This run uses the ASAP7 PDK with modified .lib files. The gates' delay, capacitance and power values were changed, so the results differ from those of the original ASAP7. The other PDK files (.lef, .gds, wire RC) are unchanged.

==> config.mk <==
export PLATFORM = asap7
export DESIGN_NAME = rr_priority_encoder_8to3
export DESIGN_NICKNAME = d
export VERILOG_FILES = /design/src/rtl/rr_priority_encoder_8to3.sv
export SDC_FILE = /design/constraint.sdc
export NUM_CORES = 1
export LEC_CHECK = 0
export BUFFER_PORTS_ARGS = -buffer_cell BUFx3_ASAP7_75t_R
export CAP_MARGIN = 20
export CORE_MARGIN = 1
export CORE_UTILIZATION = 50
export CORNER = WC
export DETAILED_ROUTE_END_ITERATION = 12
export PLACE_DENSITY_LB_ADDON = 0.15
export SLEW_MARGIN = 5
export SYNTH_ARGS = -nofsm -noshare
export SYNTH_HDL_FRONTEND = slang
export SYNTH_SLANG_ARGS = --single-unit
export WC_NLDM_LIB_FILES = /design/modified/asap7sc7p5t_AO_RVT_SS_nldm_211120.lib /design/modified/asap7sc7p5t_INVBUF_RVT_SS_nldm_220122.lib /design/modified/asap7sc7p5t_OA_RVT_SS_nldm_211120.lib /design/modified/asap7sc7p5t_SIMPLE_RVT_SS_nldm_211120.lib /design/modified/asap7sc7p5t_SEQ_RVT_SS_nldm_220123.lib
==> constraint.sdc <==
# times in ps, capacitances in fF
create_clock -name clk -period 1252 [get_ports clk]
set_clock_uncertainty 20 [all_clocks]
set_input_delay 0 -clock clk [delete_from_list [all_inputs] [get_ports clk]]
set_output_delay 0 -clock clk [all_outputs]
set_load 10 [all_outputs]
==> src/rtl/rr_priority_encoder_8to3.sv <==
// ============================================================================
// rr_priority_encoder_8to3 : registered 8-to-3 round-robin/fixed encoder
// Rev 1.0 : initial release
// ============================================================================
`default_nettype none

module rr_priority_encoder_8to3 #(
  parameter bit RR_EN = 1'b1
) (
  input  logic       clk,
  input  logic       rst,
  input  logic       en,
  input  logic [7:0] req,
  input  logic       out_ready,
  output logic       out_valid,
  output logic [2:0] code,
  output logic       multi
);

  logic [2:0] ptr;
  logic [2:0] start;
  logic [7:0] rot;
  logic [2:0] offset;
  logic [2:0] grant;
  logic [3:0] ones;
  logic       capture;

  assign start = RR_EN ? ptr : 3'd0;

  // Rotate so the search always begins at bit 0, then map the hit back.
  always_comb begin
    rot    = 8'd0;
    offset = 3'd0;
    ones   = 4'd0;
    for (int i = 0; i < 8; i++) begin
      rot[i] = req[3'(i) + start];
      ones   = ones + 4'(req[i]);
    end
    for (int i = 7; i >= 0; i--) begin
      if (rot[i]) offset = 3'(i);
    end
    grant = start + offset;
  end

  assign capture = en && (req != 8'd0) && (!out_valid || out_ready);

  always_ff @(posedge clk) begin
    if (rst) begin
      out_valid <= 1'b0;
      code      <= 3'd0;
      multi     <= 1'b0;
      ptr       <= 3'd0;
    end else if (capture) begin
      out_valid <= 1'b1;
      code      <= grant;
      multi     <= (ones > 4'd1);
      ptr       <= RR_EN ? (grant + 3'd1) : 3'd0;
    end else if (out_valid && out_ready) begin
      out_valid <= 1'b0;
    end
  end

endmodule

`default_nettype wire

==> asap7_excerpts/config.mk <==
# Excerpt of asap7/config.mk
# The design's config.mk overrides what is set with ?=.
export DONT_USE_CELLS          = *x1p*_ASAP7* *xp*_ASAP7*
export DONT_USE_CELLS          += SDF* ICG*
export IO_PLACER_H             ?= M4
export IO_PLACER_V             ?= M5
export MIN_ROUTING_LAYER       ?= M2
export MIN_CLK_ROUTING_LAYER   ?= M4
export MAX_ROUTING_LAYER       ?= M7
==> asap7_excerpts/tech.lef <==
# Excerpt of asap7/lef/asap7_tech_1x_201209.lef
LAYER M1
  TYPE ROUTING ;
  DIRECTION VERTICAL ;
  PITCH 0.036 ;
  WIDTH 0.018 ;
END M1
LAYER M2
  TYPE ROUTING ;
  DIRECTION HORIZONTAL ;
  WIDTH 0.018 ;
  PITCH 0.045 0.036 ;
END M2
LAYER M3
  TYPE ROUTING ;
  DIRECTION VERTICAL ;
  PITCH 0.036 ;
  WIDTH 0.018 ;
END M3
LAYER M4
  TYPE ROUTING ;
  DIRECTION HORIZONTAL ;
  PITCH 0.048 ;
  WIDTH 0.024 ;
END M4
LAYER M5
  TYPE ROUTING ;
  DIRECTION VERTICAL ;
  PITCH 0.048 ;
  WIDTH 0.024 ;
END M5
LAYER M6
  TYPE ROUTING ;
  DIRECTION HORIZONTAL ;
  PITCH 0.064 ;
  WIDTH 0.032 ;
END M6
LAYER M7
  TYPE ROUTING ;
  DIRECTION VERTICAL ;
  PITCH 0.064 ;
  WIDTH 0.032 ;
  TYPE ROUTING ;
  DIRECTION VERTICAL ;
END M7
# Excerpt of asap7/lef/asap7sc7p5t_28_R_1x_220121a.lef
SITE asap7sc7p5t
  CLASS CORE ;
  SIZE 0.054 BY 0.270 ;
END asap7sc7p5t
==> asap7_excerpts/setRC.tcl <==
# Excerpt of asap7/setRC.tcl
# kohm/um and fF/um, for estimates until the routed wires are extracted.
set_layer_rc -layer M2 -resistance 4.62311E-02 -capacitance 1.84542E-01
set_layer_rc -layer M3 -resistance 3.63251E-02 -capacitance 1.53955E-01
set_layer_rc -layer M4 -resistance 2.03083E-02 -capacitance 1.89434E-01
set_layer_rc -layer M5 -resistance 1.93005E-02 -capacitance 1.71593E-01
set_layer_rc -layer M6 -resistance 1.18619E-02 -capacitance 1.76146E-01
set_layer_rc -layer M7 -resistance 1.25311E-02 -capacitance 1.47030E-01
set_wire_rc -signal -resistance 3.23151E-02 -capacitance 1.73323E-01
set_wire_rc -clock -resistance 5.13971E-02 -capacitance 1.44549E-01
==> asap7_excerpts/modified/cells.lib <==
/* modified .lib (not the original values) */
/* Excerpt of the modified library that the flow read. Cells: for some kinds of gate, the type with
   the most instances after synthesis (run 1). Some cells of the worst setup path after synthesis
   (run 1) are included. Some of that path's arcs have their delay table, with only the index points
   near the path's slews and loads. Of an arc's conditions, only those that set its delay on the
   path are kept. The other tables are samples, cut to their first index points. Units and nominal
   conditions, the same in each file, are given once. Everything else is left out. */
/* /design/modified/asap7sc7p5t_AO_RVT_SS_nldm_211120.lib (modified) */
library (asap7sc7p5t_AO_RVT_SS_nldm_211120) {
  delay_model : table_lookup;
  capacitive_load_unit (1,ff);
  leakage_power_unit : "1pW";
  time_unit : "1ps";
  voltage_unit : "1V";
  nom_voltage : 0.63;
  lu_table_template (delay_template_7x7_x1) {
    variable_1 : input_net_transition;
    variable_2 : total_output_net_capacitance;
  }
  cell (AO21x1_ASAP7_75t_R) {
    area : 0.08748;
    leakage_power () {
      value : 1340.28;
    }
    pin (Y) {
      direction : output;
      function : "(A1 * A2) + (B)";
    }
    pin (A1) {
      direction : input;
      capacitance : 0.43733;
      rise_capacitance : 0.43733;
      fall_capacitance : 0.431001;
    }
    pin (A2) {
      direction : input;
      capacitance : 0.449014;
      rise_capacitance : 0.448812;
      fall_capacitance : 0.449014;
    }
    pin (B) {
      direction : input;
      capacitance : 0.44977;
      rise_capacitance : 0.44654;
      fall_capacitance : 0.44977;
    }
  }
  cell (AO221x1_ASAP7_75t_R) {
    area : 0.1458;
    pin (Y) {
      direction : output;
      function : "(A1 * A2) + (B1 * B2) + (C)";
      timing () {
        related_pin : "B1";
        timing_sense : positive_unate;
        timing_type : combinational;
        when : "(A1 * !A2 * B2 * !C)";
        cell_rise (delay_template_7x7_x1) {
          index_1 ("10, 20, 40");
          index_2 ("0.72, 1.44, 2.88");
          values ( \
            "39.8335, 46.5373, 58.2086", \
            "43.3455, 50.0313, 61.6983", \
            "50.9549, 57.6251, 69.2639" \
          );
        }
      }
    }
    pin (A1) {
      direction : input;
      capacitance : 0.371582;
      rise_capacitance : 0.369171;
      fall_capacitance : 0.371582;
    }
    pin (A2) {
      direction : input;
      capacitance : 0.343968;
      rise_capacitance : 0.343195;
      fall_capacitance : 0.343968;
    }
    pin (B1) {
      direction : input;
      capacitance : 0.411108;
      rise_capacitance : 0.411013;
      fall_capacitance : 0.411108;
    }
    pin (B2) {
      direction : input;
      capacitance : 0.383402;
      rise_capacitance : 0.383402;
      fall_capacitance : 0.379924;
    }
    pin (C) {
      direction : input;
      capacitance : 0.380711;
      rise_capacitance : 0.377149;
      fall_capacitance : 0.380711;
    }
  }
}
/* /design/modified/asap7sc7p5t_INVBUF_RVT_SS_nldm_220122.lib (modified) */
library (asap7sc7p5t_INVBUF_RVT_SS_nldm_211120) {
  lu_table_template (delay_template_7x7_x1) {
    variable_1 : input_net_transition;
    variable_2 : total_output_net_capacitance;
  }
  cell (BUFx12f_ASAP7_75t_R) {
    area : 0.26244;
    leakage_power () {
      value : 18670.4;
    }
    pin (Y) {
      direction : output;
      function : "A";
      timing () {
        related_pin : "A";
        timing_sense : positive_unate;
        timing_type : combinational;
        cell_fall (delay_template_7x7_x1) {
          index_1 ("20, 40, 80");
          index_2 ("5.76, 11.52, 23.04");
          values ( \
            "47.6573, 53.3658, 62.8837", \
            "58.8845, 64.7241, 74.3025", \
            "75.2225, 81.3755, 91.4188" \
          );
        }
      }
    }
    pin (A) {
      direction : input;
      capacitance : 1.6536;
      rise_capacitance : 1.6536;
      fall_capacitance : 1.65286;
    }
  }
  cell (INVx1_ASAP7_75t_R) {
    area : 0.04374;
    leakage_power () {
      value : 707.158;
    }
    pin (Y) {
      direction : output;
      function : "!A";
      timing () {
        related_pin : "A";
        timing_sense : negative_unate;
        timing_type : combinational;
        cell_rise (delay_template_7x7_x1) {
          index_1 ("5, 10, 20");
          index_2 ("0.72, 1.44");
          values ( \
            "14.904, 21.935", \
            "17.5583, 24.6377", \
            "22.815, 30.0432" \
          );
        }
      }
    }
    pin (A) {
      direction : input;
      capacitance : 0.54404;
      rise_capacitance : 0.54404;
      fall_capacitance : 0.543425;
    }
  }
}
/* /design/modified/asap7sc7p5t_OA_RVT_SS_nldm_211120.lib (modified) */
library (asap7sc7p5t_OA_RVT_SS_nldm_211120) {
  lu_table_template (delay_template_7x7_x1) {
    variable_1 : input_net_transition;
    variable_2 : total_output_net_capacitance;
  }
  power_lut_template (power_template_7x7_x1) {
    variable_1 : input_transition_time;
    variable_2 : total_output_net_capacitance;
  }
  cell (OA211x2_ASAP7_75t_R) {
    area : 0.11664;
    leakage_power () {
      value : 2154.93;
    }
    pin (Y) {
      direction : output;
      function : "(A1 * B * C) + (A2 * B * C)";
      internal_power () {
        related_pin : "C";
        when : "(!A1 * A2 * B)";
        rise_power (power_template_7x7_x1) {
          index_1 ("5, 10");
          index_2 ("1.44, 2.88, 5.76");
          values ( \
            "0.102385, 0.105068, 0.108883", \
            "0.101903, 0.104594, 0.108445" \
          );
        }
      }
    }
    pin (A1) {
      direction : input;
      capacitance : 0.470619;
      rise_capacitance : 0.468056;
      fall_capacitance : 0.470619;
    }
    pin (A2) {
      direction : input;
      capacitance : 0.500659;
      rise_capacitance : 0.500659;
      fall_capacitance : 0.500191;
    }
    pin (B) {
      direction : input;
      capacitance : 0.37954;
      rise_capacitance : 0.37954;
      fall_capacitance : 0.374332;
    }
    pin (C) {
      direction : input;
      capacitance : 0.390162;
      rise_capacitance : 0.390162;
      fall_capacitance : 0.383;
    }
  }
  cell (OAI21x1_ASAP7_75t_R) {
    area : 0.11664;
    pin (Y) {
      direction : output;
      function : "(!A1 * !A2) + (!B)";
      timing () {
        related_pin : "B";
        timing_sense : negative_unate;
        timing_type : combinational;
        when : "(!A1 * A2)";
        cell_rise (delay_template_7x7_x1) {
          index_1 ("20, 40");
          index_2 ("1.44, 2.88");
          values ( \
            "21.25, 27.5996", \
            "28.3512, 36.8313" \
          );
        }
      }
    }
    pin (A1) {
      direction : input;
      capacitance : 1.06937;
      rise_capacitance : 1.06937;
      fall_capacitance : 1.05922;
    }
    pin (A2) {
      direction : input;
      capacitance : 0.909342;
      rise_capacitance : 0.909342;
      fall_capacitance : 0.907399;
    }
    pin (B) {
      direction : input;
      capacitance : 1.21426;
      rise_capacitance : 1.21331;
      fall_capacitance : 1.21426;
    }
  }
}
/* /design/modified/asap7sc7p5t_SIMPLE_RVT_SS_nldm_211120.lib (modified) */
library (asap7sc7p5t_SIMPLE_RVT_SS_nldm_211120) {
  lu_table_template (delay_template_7x7_x1) {
    variable_1 : input_net_transition;
    variable_2 : total_output_net_capacitance;
  }
  power_lut_template (power_template_7x7_x1) {
    variable_1 : input_transition_time;
    variable_2 : total_output_net_capacitance;
  }
  cell (AND2x2_ASAP7_75t_R) {
    area : 0.08748;
    leakage_power () {
      value : 3094.09;
    }
    pin (Y) {
      direction : output;
      function : "(A * B)";
      timing () {
        related_pin : "A";
        timing_sense : positive_unate;
        timing_type : combinational;
        cell_rise (delay_template_7x7_x1) {
          index_1 ("5, 10, 20");
          index_2 ("1.44, 2.88, 5.76");
          values ( \
            "28.0483, 33.6723, 43.5778", \
            "29.4617, 35.0829, 44.9954", \
            "32.0583, 37.662, 47.5714" \
          );
        }
      }
    }
    pin (A) {
      direction : input;
      capacitance : 0.411696;
      rise_capacitance : 0.411696;
      fall_capacitance : 0.402182;
    }
    pin (B) {
      direction : input;
      capacitance : 0.451157;
      rise_capacitance : 0.450697;
      fall_capacitance : 0.451157;
    }
  }
  cell (FAx1_ASAP7_75t_R) {
    area : 0.20412;
    leakage_power () {
      value : 2701.63;
    }
    pin (CON) {
      direction : output;
      function : "(!A * !B) + (!A * !CI) + (!B * !CI)";
      timing () {
        related_pin : "B";
        timing_sense : negative_unate;
        timing_type : combinational;
        when : "(!A * CI)";
        cell_rise (delay_template_7x7_x1) {
          index_1 ("10, 20, 40");
          index_2 ("0.72, 1.44");
          values ( \
            "35.8878, 46.3196", \
            "38.7981, 49.3268", \
            "45.3957, 55.9181" \
          );
        }
      }
    }
    pin (SN) {
      direction : output;
      function : "(A * B * !CI) + (A * !B * CI) + (!A * B * CI) + (!A * !B * !CI)";
    }
    pin (A) {
      direction : input;
      capacitance : 1.63098;
      rise_capacitance : 1.63098;
      fall_capacitance : 1.62778;
    }
    pin (B) {
      direction : input;
      capacitance : 1.78458;
      rise_capacitance : 1.78359;
      fall_capacitance : 1.78458;
    }
    pin (CI) {
      direction : input;
      capacitance : 1.35422;
      rise_capacitance : 1.34975;
      fall_capacitance : 1.35422;
    }
  }
  cell (NAND2x1_ASAP7_75t_R) {
    area : 0.08748;
    leakage_power () {
      value : 1652.24;
    }
    pin (Y) {
      direction : output;
      function : "(!A) + (!B)";
      timing () {
        related_pin : "B";
        timing_sense : negative_unate;
        timing_type : combinational;
        cell_fall (delay_template_7x7_x1) {
          index_1 ("20, 40, 80");
          index_2 ("1.44, 2.88");
          values ( \
            "21.9979, 30.0643", \
            "28.7787, 38.8516", \
            "37.4255, 51.3541" \
          );
        }
      }
    }
    pin (A) {
      direction : input;
      capacitance : 0.63818;
      rise_capacitance : 0.63818;
      fall_capacitance : 0.61577;
    }
    pin (B) {
      direction : input;
      capacitance : 0.637866;
      rise_capacitance : 0.637803;
      fall_capacitance : 0.637866;
    }
  }
  cell (NOR2x1_ASAP7_75t_R) {
    area : 0.08748;
    leakage_power () {
      value : 1514.83;
    }
    pin (Y) {
      direction : output;
      function : "(!A * !B)";
      timing () {
        related_pin : "A";
        timing_sense : negative_unate;
        timing_type : combinational;
        cell_rise (delay_template_7x7_x1) {
          index_1 ("5, 10, 20");
          index_2 ("0.72, 1.44, 2.88");
          values ( \
            "23.0088, 30.6814, 45.8593", \
            "25.7017, 33.4313, 48.6715", \
            "30.3636, 38.151, 53.4839" \
          );
        }
      }
    }
    pin (A) {
      direction : input;
      capacitance : 0.742762;
      rise_capacitance : 0.721343;
      fall_capacitance : 0.742762;
    }
    pin (B) {
      direction : input;
      capacitance : 0.754967;
      rise_capacitance : 0.754967;
      fall_capacitance : 0.753605;
    }
  }
  cell (OR3x1_ASAP7_75t_R) {
    area : 0.08748;
    leakage_power () {
      value : 1898.75;
    }
    pin (Y) {
      direction : output;
      function : "(A) + (B) + (C)";
      timing () {
        related_pin : "B";
        timing_sense : positive_unate;
        timing_type : combinational;
        cell_fall (delay_template_7x7_x1) {
          index_1 ("20, 40");
          index_2 ("0.72, 1.44");
          values ( \
            "46.988, 52.6736", \
            "51.471, 57.1716" \
          );
        }
      }
    }
    pin (A) {
      direction : input;
      capacitance : 0.576638;
      rise_capacitance : 0.576638;
      fall_capacitance : 0.575861;
    }
    pin (B) {
      direction : input;
      capacitance : 0.536448;
      rise_capacitance : 0.529524;
      fall_capacitance : 0.536448;
    }
    pin (C) {
      direction : input;
      capacitance : 0.536995;
      rise_capacitance : 0.527614;
      fall_capacitance : 0.536995;
    }
  }
  cell (XNOR2x2_ASAP7_75t_R) {
    area : 0.16038;
    leakage_power () {
      value : 2722.37;
    }
    pin (Y) {
      direction : output;
      function : "(A * B) + (!A * !B)";
      timing () {
        related_pin : "B";
        timing_sense : positive_unate;
        timing_type : combinational;
        when : "A";
        cell_fall (delay_template_7x7_x1) {
          index_1 ("10, 20, 40, 80, 160");
          index_2 ("1.44, 2.88");
          values ( \
            "48.4975, 55.0528", \
            "51.2277, 57.7985", \
            "56.6789, 63.2274", \
            "66.1416, 72.8747", \
            "79.7138, 86.8823" \
          );
        }
      }
      timing () {
        related_pin : "B";
        timing_sense : negative_unate;
        timing_type : combinational;
        when : "!A";
        cell_fall (delay_template_7x7_x1) {
          index_1 ("10, 20, 40, 80, 160");
          index_2 ("1.44, 2.88");
          values ( \
            "62.4595, 69.0786", \
            "66.0228, 72.6284", \
            "72.4112, 79.0277", \
            "81.5297, 88.108", \
            "95.3233, 101.906" \
          );
        }
      }
      internal_power () {
        related_pin : "B";
        when : "!A";
        rise_power (power_template_7x7_x1) {
          index_1 ("5, 10, 20");
          index_2 ("1.44, 2.88");
          values ( \
            "0.277066, 0.281019", \
            "0.27453, 0.2784", \
            "0.272029, 0.275922" \
          );
        }
      }
    }
    pin (A) {
      direction : input;
      capacitance : 0.676643;
      rise_capacitance : 0.676033;
      fall_capacitance : 0.676643;
    }
    pin (B) {
      direction : input;
      capacitance : 0.644093;
      rise_capacitance : 0.644093;
      fall_capacitance : 0.580236;
    }
  }
}
/* /design/modified/asap7sc7p5t_SEQ_RVT_SS_nldm_220123.lib (modified) */
library (asap7sc7p5t_SEQ_RVT_SS_nldm_220123) {
  lu_table_template (delay_template_7x7) {
    variable_1 : input_net_transition;
    variable_2 : total_output_net_capacitance;
  }
  power_lut_template (passive_power_template_7x1) {
    variable_1 : input_transition_time;
  }
  cell (DFFHQNx1_ASAP7_75t_R) {
    area : 0.2916;
    leakage_power () {
      value : 3305.65;
    }
    pin (QN) {
      direction : output;
      function : "IQN";
      timing () {
        related_pin : "CLK";
        timing_sense : non_unate;
        timing_type : rising_edge;
        cell_fall (delay_template_7x7) {
          index_1 ("5, 10");
          index_2 ("1.44, 2.88, 5.76");
          values ( \
            "87.2942, 102.072, 123.587", \
            "89.3379, 104.131, 125.651" \
          );
        }
      }
    }
    pin (CLK) {
      direction : input;
      capacitance : 0.343911;
      rise_capacitance : 0.343857;
      fall_capacitance : 0.343911;
      internal_power () {
        when : "(!D * !QN)";
        fall_power (passive_power_template_7x1) {
          index_1 ("5, 10");
          values ( \
            "0.347503, 0.345883" \
          );
        }
      }
    }
    pin (D) {
      direction : input;
      capacitance : 0.404039;
      rise_capacitance : 0.404039;
      fall_capacitance : 0.399366;
    }
    ff (IQN,IQNN) {
      clocked_on : "CLK";
      next_state : "!D";
    }
  }
}
# results with the modified .lib
* Use of the excerpt's cells after synthesis (run 1) *
instances and area
  cell type         count  total area (µm²)
  INVx1             19     0.831
  OA211x2           18     2.100
  OR3x1             15     1.312
  NAND2x1           14     1.225
  XNOR2x2           9      1.443
  DFFHQNx1          8      2.333
  OAI21x1           6      0.700
  AO21x1            5      0.437
  AND2x2            3      0.262
  NOR2x1            3      0.262
  BUFx12f           2      0.525
  AO221x1           2      0.292
  FAx1              1      0.204
  other types (17)  32     3.572
  all cells         137    15.499

* Slew, load and delay along the worst setup path after synthesis (run 1) *
No wires, ideal clock.

start of the path
  kind = reg-to-reg
  clock arrival at the launching flip-flop = 0.0 ps

arc by arc
  cell type  pins       edges         input slew (ps)  fanout  load (fF)  cell delay (ps)  output arrival (ps)
  DFFHQNx1   CLK to QN  rise to fall  0.0              2       3.28       103.0            103.0
  BUFx12f    A to Y     fall to fall  66.3             10      7.21       71.2             174.2
  BUFx12f    A to Y     fall to fall  26.8             10      6.20       51.9             226.1
  NAND2x2    B to Y     fall to rise  22.0             2       1.29       22.5             248.6
  XNOR2x2    B to Y     rise to fall  37.5             2       1.60       72.3             321.0
  OR3x1      C to Y     fall to fall  23.5             1       1.21       52.2             373.2
  OAI21x1    B to Y     fall to rise  24.6             3       1.88       25.0             398.2
  AO21x1     A2 to Y    rise to rise  53.5             1       0.41       40.0             438.2
  AO221x1    B1 to Y    rise to rise  16.5             2       1.68       50.8             489.0
  NAND2x1    B to Y     rise to fall  39.1             1       1.78       30.9             519.9
  FAx1       B to CON   fall to rise  35.0             1       0.64       42.6             562.5
  XNOR2x2    B to Y     rise to fall  66.6             1       0.58       74.5             637.0
  XNOR2x2    B to Y     fall to fall  17.5             3       2.39       54.9             691.9
  OR3x1      B to Y     fall to fall  28.0             1       0.32       45.6             737.6
  AO32x1     A2 to Y    fall to fall  16.0             1       0.85       52.1             789.6
  BUFx6f     A to Y     fall to fall  23.4             1       0.40       44.4             834.0

at the end point
  data arrival time = 834.0 ps
  data required time = 1221.6 ps
  slack = 387.6 ps

# results with the modified .lib
==> reports/qor.txt, run 1 <==
PD cells = 3650 nW/um^2
Setup_tns = 0 ps
CP max FO = 11
Rel. slew slack = 48.2%
Yosys cell types = 30
Status = finished, final reports clean
P_int = 0.0315 mW
Seq pwr share = 13.0%
I/O Buffers = 16
Die ar. = 57.3 sq um
Fin crit period = 980 ps
CTS clock-pin slew for the worst setup and hold paths = 35 ps
Mapped Area = 15.5 sq um
Post-CTS Resized = 0
Leading cell type in the layout, fill and taps excluded = INVx1
Max cap viols = 0
Die X = 7.57 um
Via count = 1248
Ys Warns = 1
CTS H-tree lvls = 1
Starting Density = 52.1%
Final hold vios = 0
CTS Buffer Depth = 2
CTS Buf Count = 3
Hold_buf cts = 5
Area share of the largest cell type after synthesis = 15.1%
Leak = 233 nW
Post-CTS Setup Repair Bufs = 0
RSZ-0062 raised after global routing = false
Final core occ = 59.5%
Routed vias/inst = 6.43
NumNets Final = 169
Clock share of power = 4.3%
Final HPWL DP = 227 um
Pin count of the biggest net entering global routing = 30
Top cells by area, synth = DFFHQNx1 15%, OA211x2 14%, XNOR2x2 9.3%, OR3x1 8.5%, NAND2x1 7.9%
Wire length on M3 = 140 um
Final setup fails = 0
Switching share of total power = 50.8%
Layout cell share with drive strength beyond 1 = 46.1%
DRT M2 WL = 112 um
Gpl congestion = 0.485
Mapped Cells = 137
Placement Setup Slack = 318 ps
Total Routing Usage GR = 6.32%
Avg Cell Area, Syn = 0.113 sq um
Final worst setup slack = 272 ps
Endpoint class of the critical path = register
Critical path arrival = 1046 ps
TritonCTS clock tree = built
Post-synth top area cell = DFFHQNx1
First-pass GRT wire length = 486 um
Final antenna-violating net count = 0
Diode count = 0
Register area share after synthesis = 15.1%
Root buffer cell = BUFx2
Wirelength per Cell = 1.45 um
Vias in the first global route = 1178
FMAX = 1020 MHz
1st-pass router iterations = 1
Startpoint type of the worst setup path = register
Tightest Hold Check Type = primary input to register
Worst-Margin Slew = 166 ps
CP required = 1318 ps
Syn Nets = 150
Period utilization = 78.3%
Switching pwr = 0.0329 mW
Core Area = 29.7 sq um
CP Class = register to register
Worst skew pair latency = 89 ps
FF+latch count, synth = 8
CTS Sinks = 8
Final Routed Wirelength = 281 um
Row count = 20
Worst vdd ir = 2.35 mV
Commonest cells after routing, fill and taps aside = 19 x INVx1, 18 x OA211x2, 16 x BUFx3
Drt initial violations = 0
Pins Over Slew Limit = 0
Synth-to-layout area growth = 14.1%
Ports = 17
M4 routed WL = 18 um
Proportion of power drawn by combinational gates = 82.7%
DIE HEIGHT = 7.57 um
DR DRC count = 0
GR Overflow Total = 0
==> power by group through the flow <==
stage          clock network (mW)  logic [mW]  registers (mW)
2_1_floorplan                   0      0.0504         0.00778
3_3_place_gp                    0      0.0525         0.00853
3_5_place_dp                    0      0.0530         0.00861
4_1_cts                   0.00288      0.0535         0.00839
5_1_grt                   0.00315      0.0566         0.00849
6_report                  0.00277      0.0535         0.00839
==> path summary, 6_finish.rpt <==
path	startpoint	end	slack [ps]	depth (start not counted)
max	ptr[0]	ptr[2]	272	13
min reg2reg	code[1]	code[1]	126	2
max reg2reg	ptr[0]	ptr[2]	272	13
min	en	ptr[1]	15	4
==> final cells by class <==
class	count	area [sq um]
Tap cell	40	1.17
Timing Repair Buffer	22	1.91
Fill cell	178	12.1
Multi-Input combinational cell	102	11.2
Clock buffer	3	0.219
Sequential cell	8	2.33
Inverter	19	0.831
==> layer usage <==
metal / share of wire, % / vias to the layer above / track usage [%]
M6: 0 / 0 / 0
M5: 3.2 / 0 / 1.97
M4: 6.4 / 8 / 2.00
M1: - / 512 / -
M7: 0 / - / 0
M3: 50 / 44 / 12.6
M2: 40 / 684 / 14.2
==> logic make-up after synthesis <==
logic type	Yosys count	share of synthesized area [%]
xor+xnor	11	11.5
fa+ha+maj	1	1.32
compound gates	45	33.3
buf+inv	27	12.5
simple gates	45	26.3
flops	8	15.1
==> state kept, by name, indices dropped and copies added, names as in the netlist <==
name / cells
code: 3
multi: 1
out_valid: 1
ptr: 3
==> critical path, cell delays in order, from the launching register on <==
cell      delay [ps]
DFFHQNx1         142
INVx1            115
OA211x2          131
OR3x1             59
OA21x2            42
AO21x1            36
AO221x1           60
NAND2x1           39
FAx1              51
XNOR2x2           62
XNOR2x2           73
OR3x1             47
AO32x1            49
BUFx2             48
==> through the flow <==
stage	cells	hold WS (ps)	area, sq um	power [mW]
finish	194	15.1	17.7	0.0646
CTS	194	13.1	17.7	0.0648
global route	194	13.4	17.7	0.0683
detailed placement	186	55.6	17.1	0.0616
floorplan	137	21.5	15.5	0.0582
global placement	186	53.6	17.1	0.0610
==> cells in the mapped netlist (all sizes together) <==
cell / instances
INV: 19
AND3: 1
AO21: 5
OR4: 2
NAND2: 15
FA: 1
OA211: 18
BUF: 8
AOI21: 1
XNOR2: 10
XOR2: 1
AND5: 1
OAI22: 1
OR2: 3
AND4: 2
AND2: 3
AO221: 2
NOR2: 3
DFFHQN: 8
OAI21: 6
AO31: 1
AO32: 1
OR3: 15
OA21: 10
Power figures use the tool's default switching activity.
==> run 2, diff against run 1 <==
Settings changed: ABC_AREA set to 1.
Clock period 1252 ps to 870 ps, I/O delays scaled along.
# results with the modified .lib
==> reports/qor.txt, run 2 <==
Critical path arrival = 899 ps (was 1046 ps)
GR Overflow Total = 0 (unchanged)
Startpoint type of the worst setup path = register (unchanged)
Top layer in use = M5 (unchanged)
Register area share after synthesis = 11.8% (was 15.1%)
Final antenna-violating net count = 0 (unchanged)
Mapped Cells = 171 (was 137)
Final Routed Wirelength = 342 um (was 281 um)
CP peak stage delay = 126 ps (was 142 ps)
Layout cell share with drive strength beyond 1 = 45.6% (was 46.1%)
Gpl congestion = 0.492 (was 0.485)
I/O Buffers = 16 (unchanged)
CP max FO = 5 (was 11)
Starting Density = 50.9% (was 52.1%)
Post-synth top area cell = NAND2x1 (was DFFHQNx1)
Syn Nets = 184 (was 150)
Fin crit period = 853 ps (was 980 ps)
Mapped Area = 19.8 sq um (was 15.5 sq um)
Fillers = 236 (was 178)
NumNets Final = 219 (was 169)
FF+latch count, synth = 8 (unchanged)
Die X = 8.29 um (was 7.57 um)
Row count = 23 (was 20)
FMAX = 1170 MHz (was 1020 MHz)
CTS Buf Count = 3 (unchanged)
Via count = 1440 (was 1248)
Total Routing Usage GR = 6.45% (was 6.32%)
Tightest Hold Check Type = primary input to register (unchanged)
CTS clock-pin slew for the worst setup and hold paths = 39 ps (was 35 ps)
CP cell instances = BUFx6f > XOR2x2 > INVx5 > NAND2x2 > NAND3x1 > NAND2x2 > NOR2x1 > NAND2x1 > AOI21x1 > INVx2 > FAx1 > NOR2x1 > AOI22x1 > AOI21x1 (was INVx1 > OA211x2 > OR3x1 > OA21x2 > AO21x1 > AO221x1 > NAND2x1 > FAx1 > XNOR2x2 > XNOR2x2 > OR3x1 > AO32x1 > BUFx2)
Worst vdd ir = 1.71 mV (was 2.35 mV)
DIE HEIGHT = 8.29 um (was 7.57 um)
1st-pass router iterations = 2 (was 1)
Vias in the first global route = 1407 (was 1178)
TritonCTS clock tree = built (unchanged)
Period utilization = 98.1% (was 78.3%)
Pin count of the biggest net entering global routing = 18 (was 30)
CP max-delay cell = DFFHQNx1 (unchanged)
Status = finished, final reports clean (unchanged)
Multi-input gate area = 15.0 sq um (was 11.2 sq um)
RSZ-0062 raised after global routing = true (was false)
Wire length on M3 = 178 um (was 140 um)
Final hold vios = 0 (unchanged)
Final setup fails = 0 (unchanged)
CTS H-tree lvls = 1 (unchanged)
Endpoint class of the critical path = register (unchanged)
Top cells by area, synth = NAND2x1 12%, DFFHQNx1 12%, NAND2x2 11%, AOI21x1 9.4%, NAND3x1 5.7% (was DFFHQNx1 15%, OA211x2 14%, XNOR2x2 9.3%, OR3x1 8.5%, NAND2x1 7.9%)
Worst skew pair latency = 93 ps (was 89 ps)
Drt initial violations = 25 (was 0)
First-pass GRT wire length = 580 um (was 486 um)
DRT M2 WL = 135 um (was 112 um)
Avg Cell Area, Syn = 0.116 sq um (was 0.113 sq um)
Worst-Margin Slew = 140 ps (was 166 ps)
Pins Over Slew Limit = 0 (unchanged)
PD cells = 5610 nW/um^2 (was 3650 nW/um^2)
Area share of the largest cell type after synthesis = 12.4% (was 15.1%)
Core Area = 38.9 sq um (was 29.7 sq um)
CTS Buffer Depth = 2 (unchanged)
Leading cell type in the layout, fill and taps excluded = NAND2x1 (was INVx1)
Yosys cell types = 32 (was 30)
Final core occ = 61.5% (was 59.5%)
CP Class = register to register (unchanged)
Max cap viols = 0 (unchanged)
Most frequent cell after synthesis = NAND2x1 (was INVx1)
DR DRC count = 0 (unchanged)
M4 routed WL = 22 um (was 18 um)
CTS Sinks = 8 (unchanged)
Root buffer cell = BUFx2 (unchanged)
FF/Latch Area = 2.35 sq um (was 2.33 sq um)
Ys Warns = 1 (unchanged)
Final HPWL DP = 278 um (was 227 um)
Synth top cells by count = 28 x NAND2x1, 20 x INVx1, 16 x AOI21x1, 15 x NAND2x2 (was 19 x INVx1, 18 x OA211x2, 15 x OR3x1, 14 x NAND2x1, 10 x OA21x2)
Post-synth ARST share = 0% (unchanged)
Leak = 354 nW (was 233 nW)
Commonest cells after routing, fill and taps aside = 26 x NAND2x1, 17 x INVx1, 17 x NAND2x2 (was 19 x INVx1, 18 x OA211x2, 16 x BUFx3)
CP required = 916 ps (was 1318 ps)
Rel. slew slack = 56.2% (was 48.2%)
Routed vias/inst = 5.76 (was 6.43)
Main synth FF type = DFFHQNx1 (unchanged)
Min Hold Slack = 20.7 ps (was 15.1 ps)
Diode count = 0 (unchanged)
Wirelength per Cell = 1.37 um (was 1.45 um)
Synth-to-layout area growth = 21.0% (was 14.1%)
Die ar. = 68.7 sq um (was 57.3 sq um)
Largest registers = code: 3 flops, ptr: 3 flops (unchanged)
Ports = 17 (unchanged)
[run 2: cell count changes after synthesis, moves of 3 or more]
cell and delta:
OA211x2 -18, OA21x2 -3, NAND3x1 +7, AND3x1 +4
XNOR2x2 -8, NAND2x1 +14, NAND2x2 +14, AOI21x1 +15
INVx2 +4, XOR2x2 +3, OR3x1 -9
[run 2: worst paths after layout]
path           start        end  slack [ps]  cells after the start
max           ptr[0]     ptr[1]          17                     14
min reg2reg  code[1]    code[1]          77                      1
max reg2reg   ptr[0]     ptr[1]          17                     14
min               en  out_valid          21                      4
[run 2: cell type report]
| cell class | count | area share, % |
|---|---|---|
| Multi-Input combinational cell | 130 | 62.6 |
| Inverter | 28 | 6.21 |
| Sequential cell | 8 | 9.81 |
| Timing Repair Buffer | 35 | 14.9 |
| Tap cell | 46 | 5.60 |
| Clock buffer | 3 | 0.914 |
[run 2: timing repair]
item | CTS | global route
hold buffers | 10 | 0
endpoints found under the setup margin | 0 | 3
endpoints found under the hold margin | 6 | 0
resized for setup | 0 | 7
setup buffers | 0 | 5
[run 2: critical path: cells and delay by family (launching register included)]
family,cells,cell delay (ps)
DFF,1,126
AOI/OAI and AO/OA,3,88
buffers and inverters,3,140
adders and majority gates,1,121
xor gates and xnor gates,1,82
and+or+nand+nor,6,245
[run 2: through the flow]
step                      area, sq um  std cells  TNS [ps]  worst slack, ps  total power, mW
after CTS                        22.9        245         0             4.06            0.126
after global routing             23.9        250     -24.8            -13.5            0.142
after detailed placement         22.0        232         0             8.44            0.121
final                            23.9        250         0             16.8            0.134
after global placement           22.0        232         0             21.9            0.120
after floorplan                  19.8        171         0             65.5            0.111
[run 2: power breakdown]
part	internal (mW)	switching, mW	leakage [nW]
combinational	0.0432	0.0726	326
clock	0.00168	0.00255	4.67
sequential	0.00995	0.00394	24.0
total	0.0548	0.0791	354
[run 2: kinds of logic after synthesis]
family / share of synthesized area [%]
buffers and inverters: 13.0
flip-flops: 11.8
adder cells (fa/ha/maj): 1.03
AND/OR/NAND/NOR: 43.0
XOR/XNOR: 4.94
AO/OA/AOI/OAI: 26.2
[run 2: layer usage]
metal  vias to the layer above  global-route usage, %
M5                           0                   1.15
M7                           -                      0
M1                         615                      -
M2                         775                   14.0
M4                           7                   2.20
M3                          43                   13.7
M6                           0                      0
==> run 3, diff against run 2 <==
Clock period 870 ps to 910 ps, I/O delays scaled along.
# results with the modified .lib
==> reports/qor.txt, run 3 (synthesis gave the netlist of run 2 again) <==
Status = finished, final reports clean (unchanged)
TritonCTS clock tree = built (unchanged)
FF/Latch Area = 2.35 sq um (unchanged)
Worst hold stages = 4 (unchanged)
Leak = 319 nW (was 354 nW)
RSZ-0062 raised after global routing = false (was true)
CP required = 956 ps (was 916 ps)
NumNets Final = 214 (was 219)
Worst-Margin Slew = 172 ps (was 140 ps)
CTS clock-pin slew for the worst setup and hold paths = 35 ps (was 39 ps)
Reg2Reg Depth = 17 (was 14)
Final HPWL DP = 286 um (was 278 um)
CP Class = register to register (unchanged)
Startpoint type of the worst setup path = register (unchanged)
CTS Buf Count = 3 (unchanged)
DR DRC count = 0 (unchanged)
Final setup fails = 0 (unchanged)
Row count = 23 (unchanged)
Largest registers = code: 3 flops, ptr: 3 flops (unchanged)
Setup_tns = 0 ps (unchanged)
Hold Crit Start = en (unchanged)
CTS Sinks = 8 (unchanged)
Worst skew pair latency = 89 ps (was 93 ps)
Drt initial violations = 10 (was 25)
Pins Over Slew Limit = 0 (unchanged)
CP max FO = 9 (was 5)
Diode count = 0 (unchanged)
Critical R2R Launch = ptr[0] (unchanged)
FMAX = 1150 MHz (was 1170 MHz)
Total Routing Usage GR = 6.72% (was 6.45%)
Fin crit period = 870 ps (was 853 ps)
Vias in the first global route = 1458 (was 1407)
Synth-to-layout area growth = 15.9% (was 21.0%)
CTS Buffer Depth = 2 (unchanged)
Via count = 1395 (was 1440)
First-pass GRT wire length = 598 um (was 580 um)
Commonest cells after routing, fill and taps aside = 28 x NAND2x1, 20 x INVx1, 16 x AOI21x1, 16 x BUFx3, 15 x NAND2x2 (was 26 x NAND2x1, 17 x INVx1, 17 x NAND2x2)
1st-pass router iterations = 2 (unchanged)
Post-CTS Setup Repair Bufs = 0 (unchanged)
Pwr Total = 0.118 mW (was 0.134 mW)
Die ar. = 68.7 sq um (unchanged)
Final Routed Wirelength = 324 um (was 342 um)
Pin count of the biggest net entering global routing = 11 (was 18)
Worst R2R End = ptr[2] (was ptr[1])
Layout cell share with drive strength beyond 1 = 41.7% (was 45.6%)
Core Area = 38.9 sq um (unchanged)
Die X = 8.29 um (unchanged)
Max cap viols = 0 (unchanged)
Period utilization = 95.6% (was 98.1%)
Reg2reg setup slack = 40 ps (was 17 ps)
PD cells = 5160 nW/um^2 (was 5610 nW/um^2)
Endpoint class of the critical path = register (unchanged)
Final antenna-violating net count = 0 (unchanged)
Multi-input gate area = 14.9 sq um (was 15.0 sq um)
DIE HEIGHT = 8.29 um (unchanged)
Starting Density = 50.9% (unchanged)
Wirelength per Cell = 1.32 um (was 1.37 um)
Tightest Hold Check Type = primary input to register (unchanged)
Rel. slew slack = 46.2% (was 56.2%)
GR Overflow Total = 0 (unchanged)
Routed vias/inst = 5.69 (was 5.76)
Ports = 17 (unchanged)
CTS H-tree lvls = 1 (unchanged)
Critical path arrival = 916 ps (was 899 ps)
Gpl congestion = 0.497 (was 0.492)
Final hold vios = 0 (unchanged)
Root buffer cell = BUFx2 (unchanged)
I/O Buffers = 16 (unchanged)
Hold Path Sink = out_valid (unchanged)
Worst vdd ir = 1.66 mV (was 1.71 mV)
Leading cell type in the layout, fill and taps excluded = NAND2x1 (unchanged)
Fillers = 229 (was 236)
[run 3: repair_timing]
action                     CTS  global route
hold buffers                10             0
setup endpoints to repair    0             3
hold endpoints to repair     6             0
gates resized for setup      0             1
[run 3: how the worst max path moves through the flow]
stage	start	end	slack (ps)	cells past startpoint
3_3_place_gp	ptr[0]	ptr[1]	44	15
2_1_floorplan	ptr[1]	ptr[2]	105	17
6_report	ptr[0]	ptr[2]	40	17
3_5_place_dp	ptr[0]	ptr[1]	34	15
4_1_cts	ptr[0]	ptr[2]	30	17
5_1_grt	ptr[0]	ptr[1]	8	15
[run 3: through the flow]
stage               cells  utilization (%)  worst slack, ps  cell area, sq um  hold slack (ps)
floorplan             171                -              105              19.8             2.44
global placement      232             56.5             43.9              22.0             25.7
detailed placement    232             56.5             34.0              22.0             27.3
CTS                   245             58.9             29.5              22.9             25.6
global route          245             59.0             8.22              22.9             23.3
finish                245             59.0             39.9              22.9             26.3
[run 3: final cells by class]
class | count | area share (%)
Clock buffer | 3 | 0.954
Tap cell | 46 | 5.85
Timing Repair Buffer | 30 | 11.8
Inverter | 28 | 6.29
Multi-Input combinational cell | 130 | 64.8
Sequential cell | 8 | 10.2
[run 3: metal layers]
layer	GRT usage [%]	vias up	wire, um	part of all wire, %
M7	0	-	0	0
M6	0	0	0	0
M5	1.92	0	9	2.8
M4	1.59	7	11	3.4
M3	14.5	30	168	52
M2	14.4	751	134	41
M1	-	607	-	-
[run 3: worst max-delay path, stage by stage (launching register included)]
cell and delay [ps]:
DFFHQNx2 147, BUFx6f 86, OR2x4 57, NAND2x2 26, NAND2x1 27, AO21x1 47, NAND2x2 34, INVx4 25
NOR2x2 31, INVx2 22, AOI21x1 30, INVx1 39, FAx1 47, XOR2x2 66, OR3x1 56, AOI21x1 32
AOI21x1 28, AOI21x1 22
[run 3: report_power, final]
group | switching [mW] | internal, mW | total [mW]
clock | 0.00229 | 0.00160 | 0.00389
sequential | 0.00412 | 0.00946 | 0.0136
combinational | 0.0650 | 0.0357 | 0.101
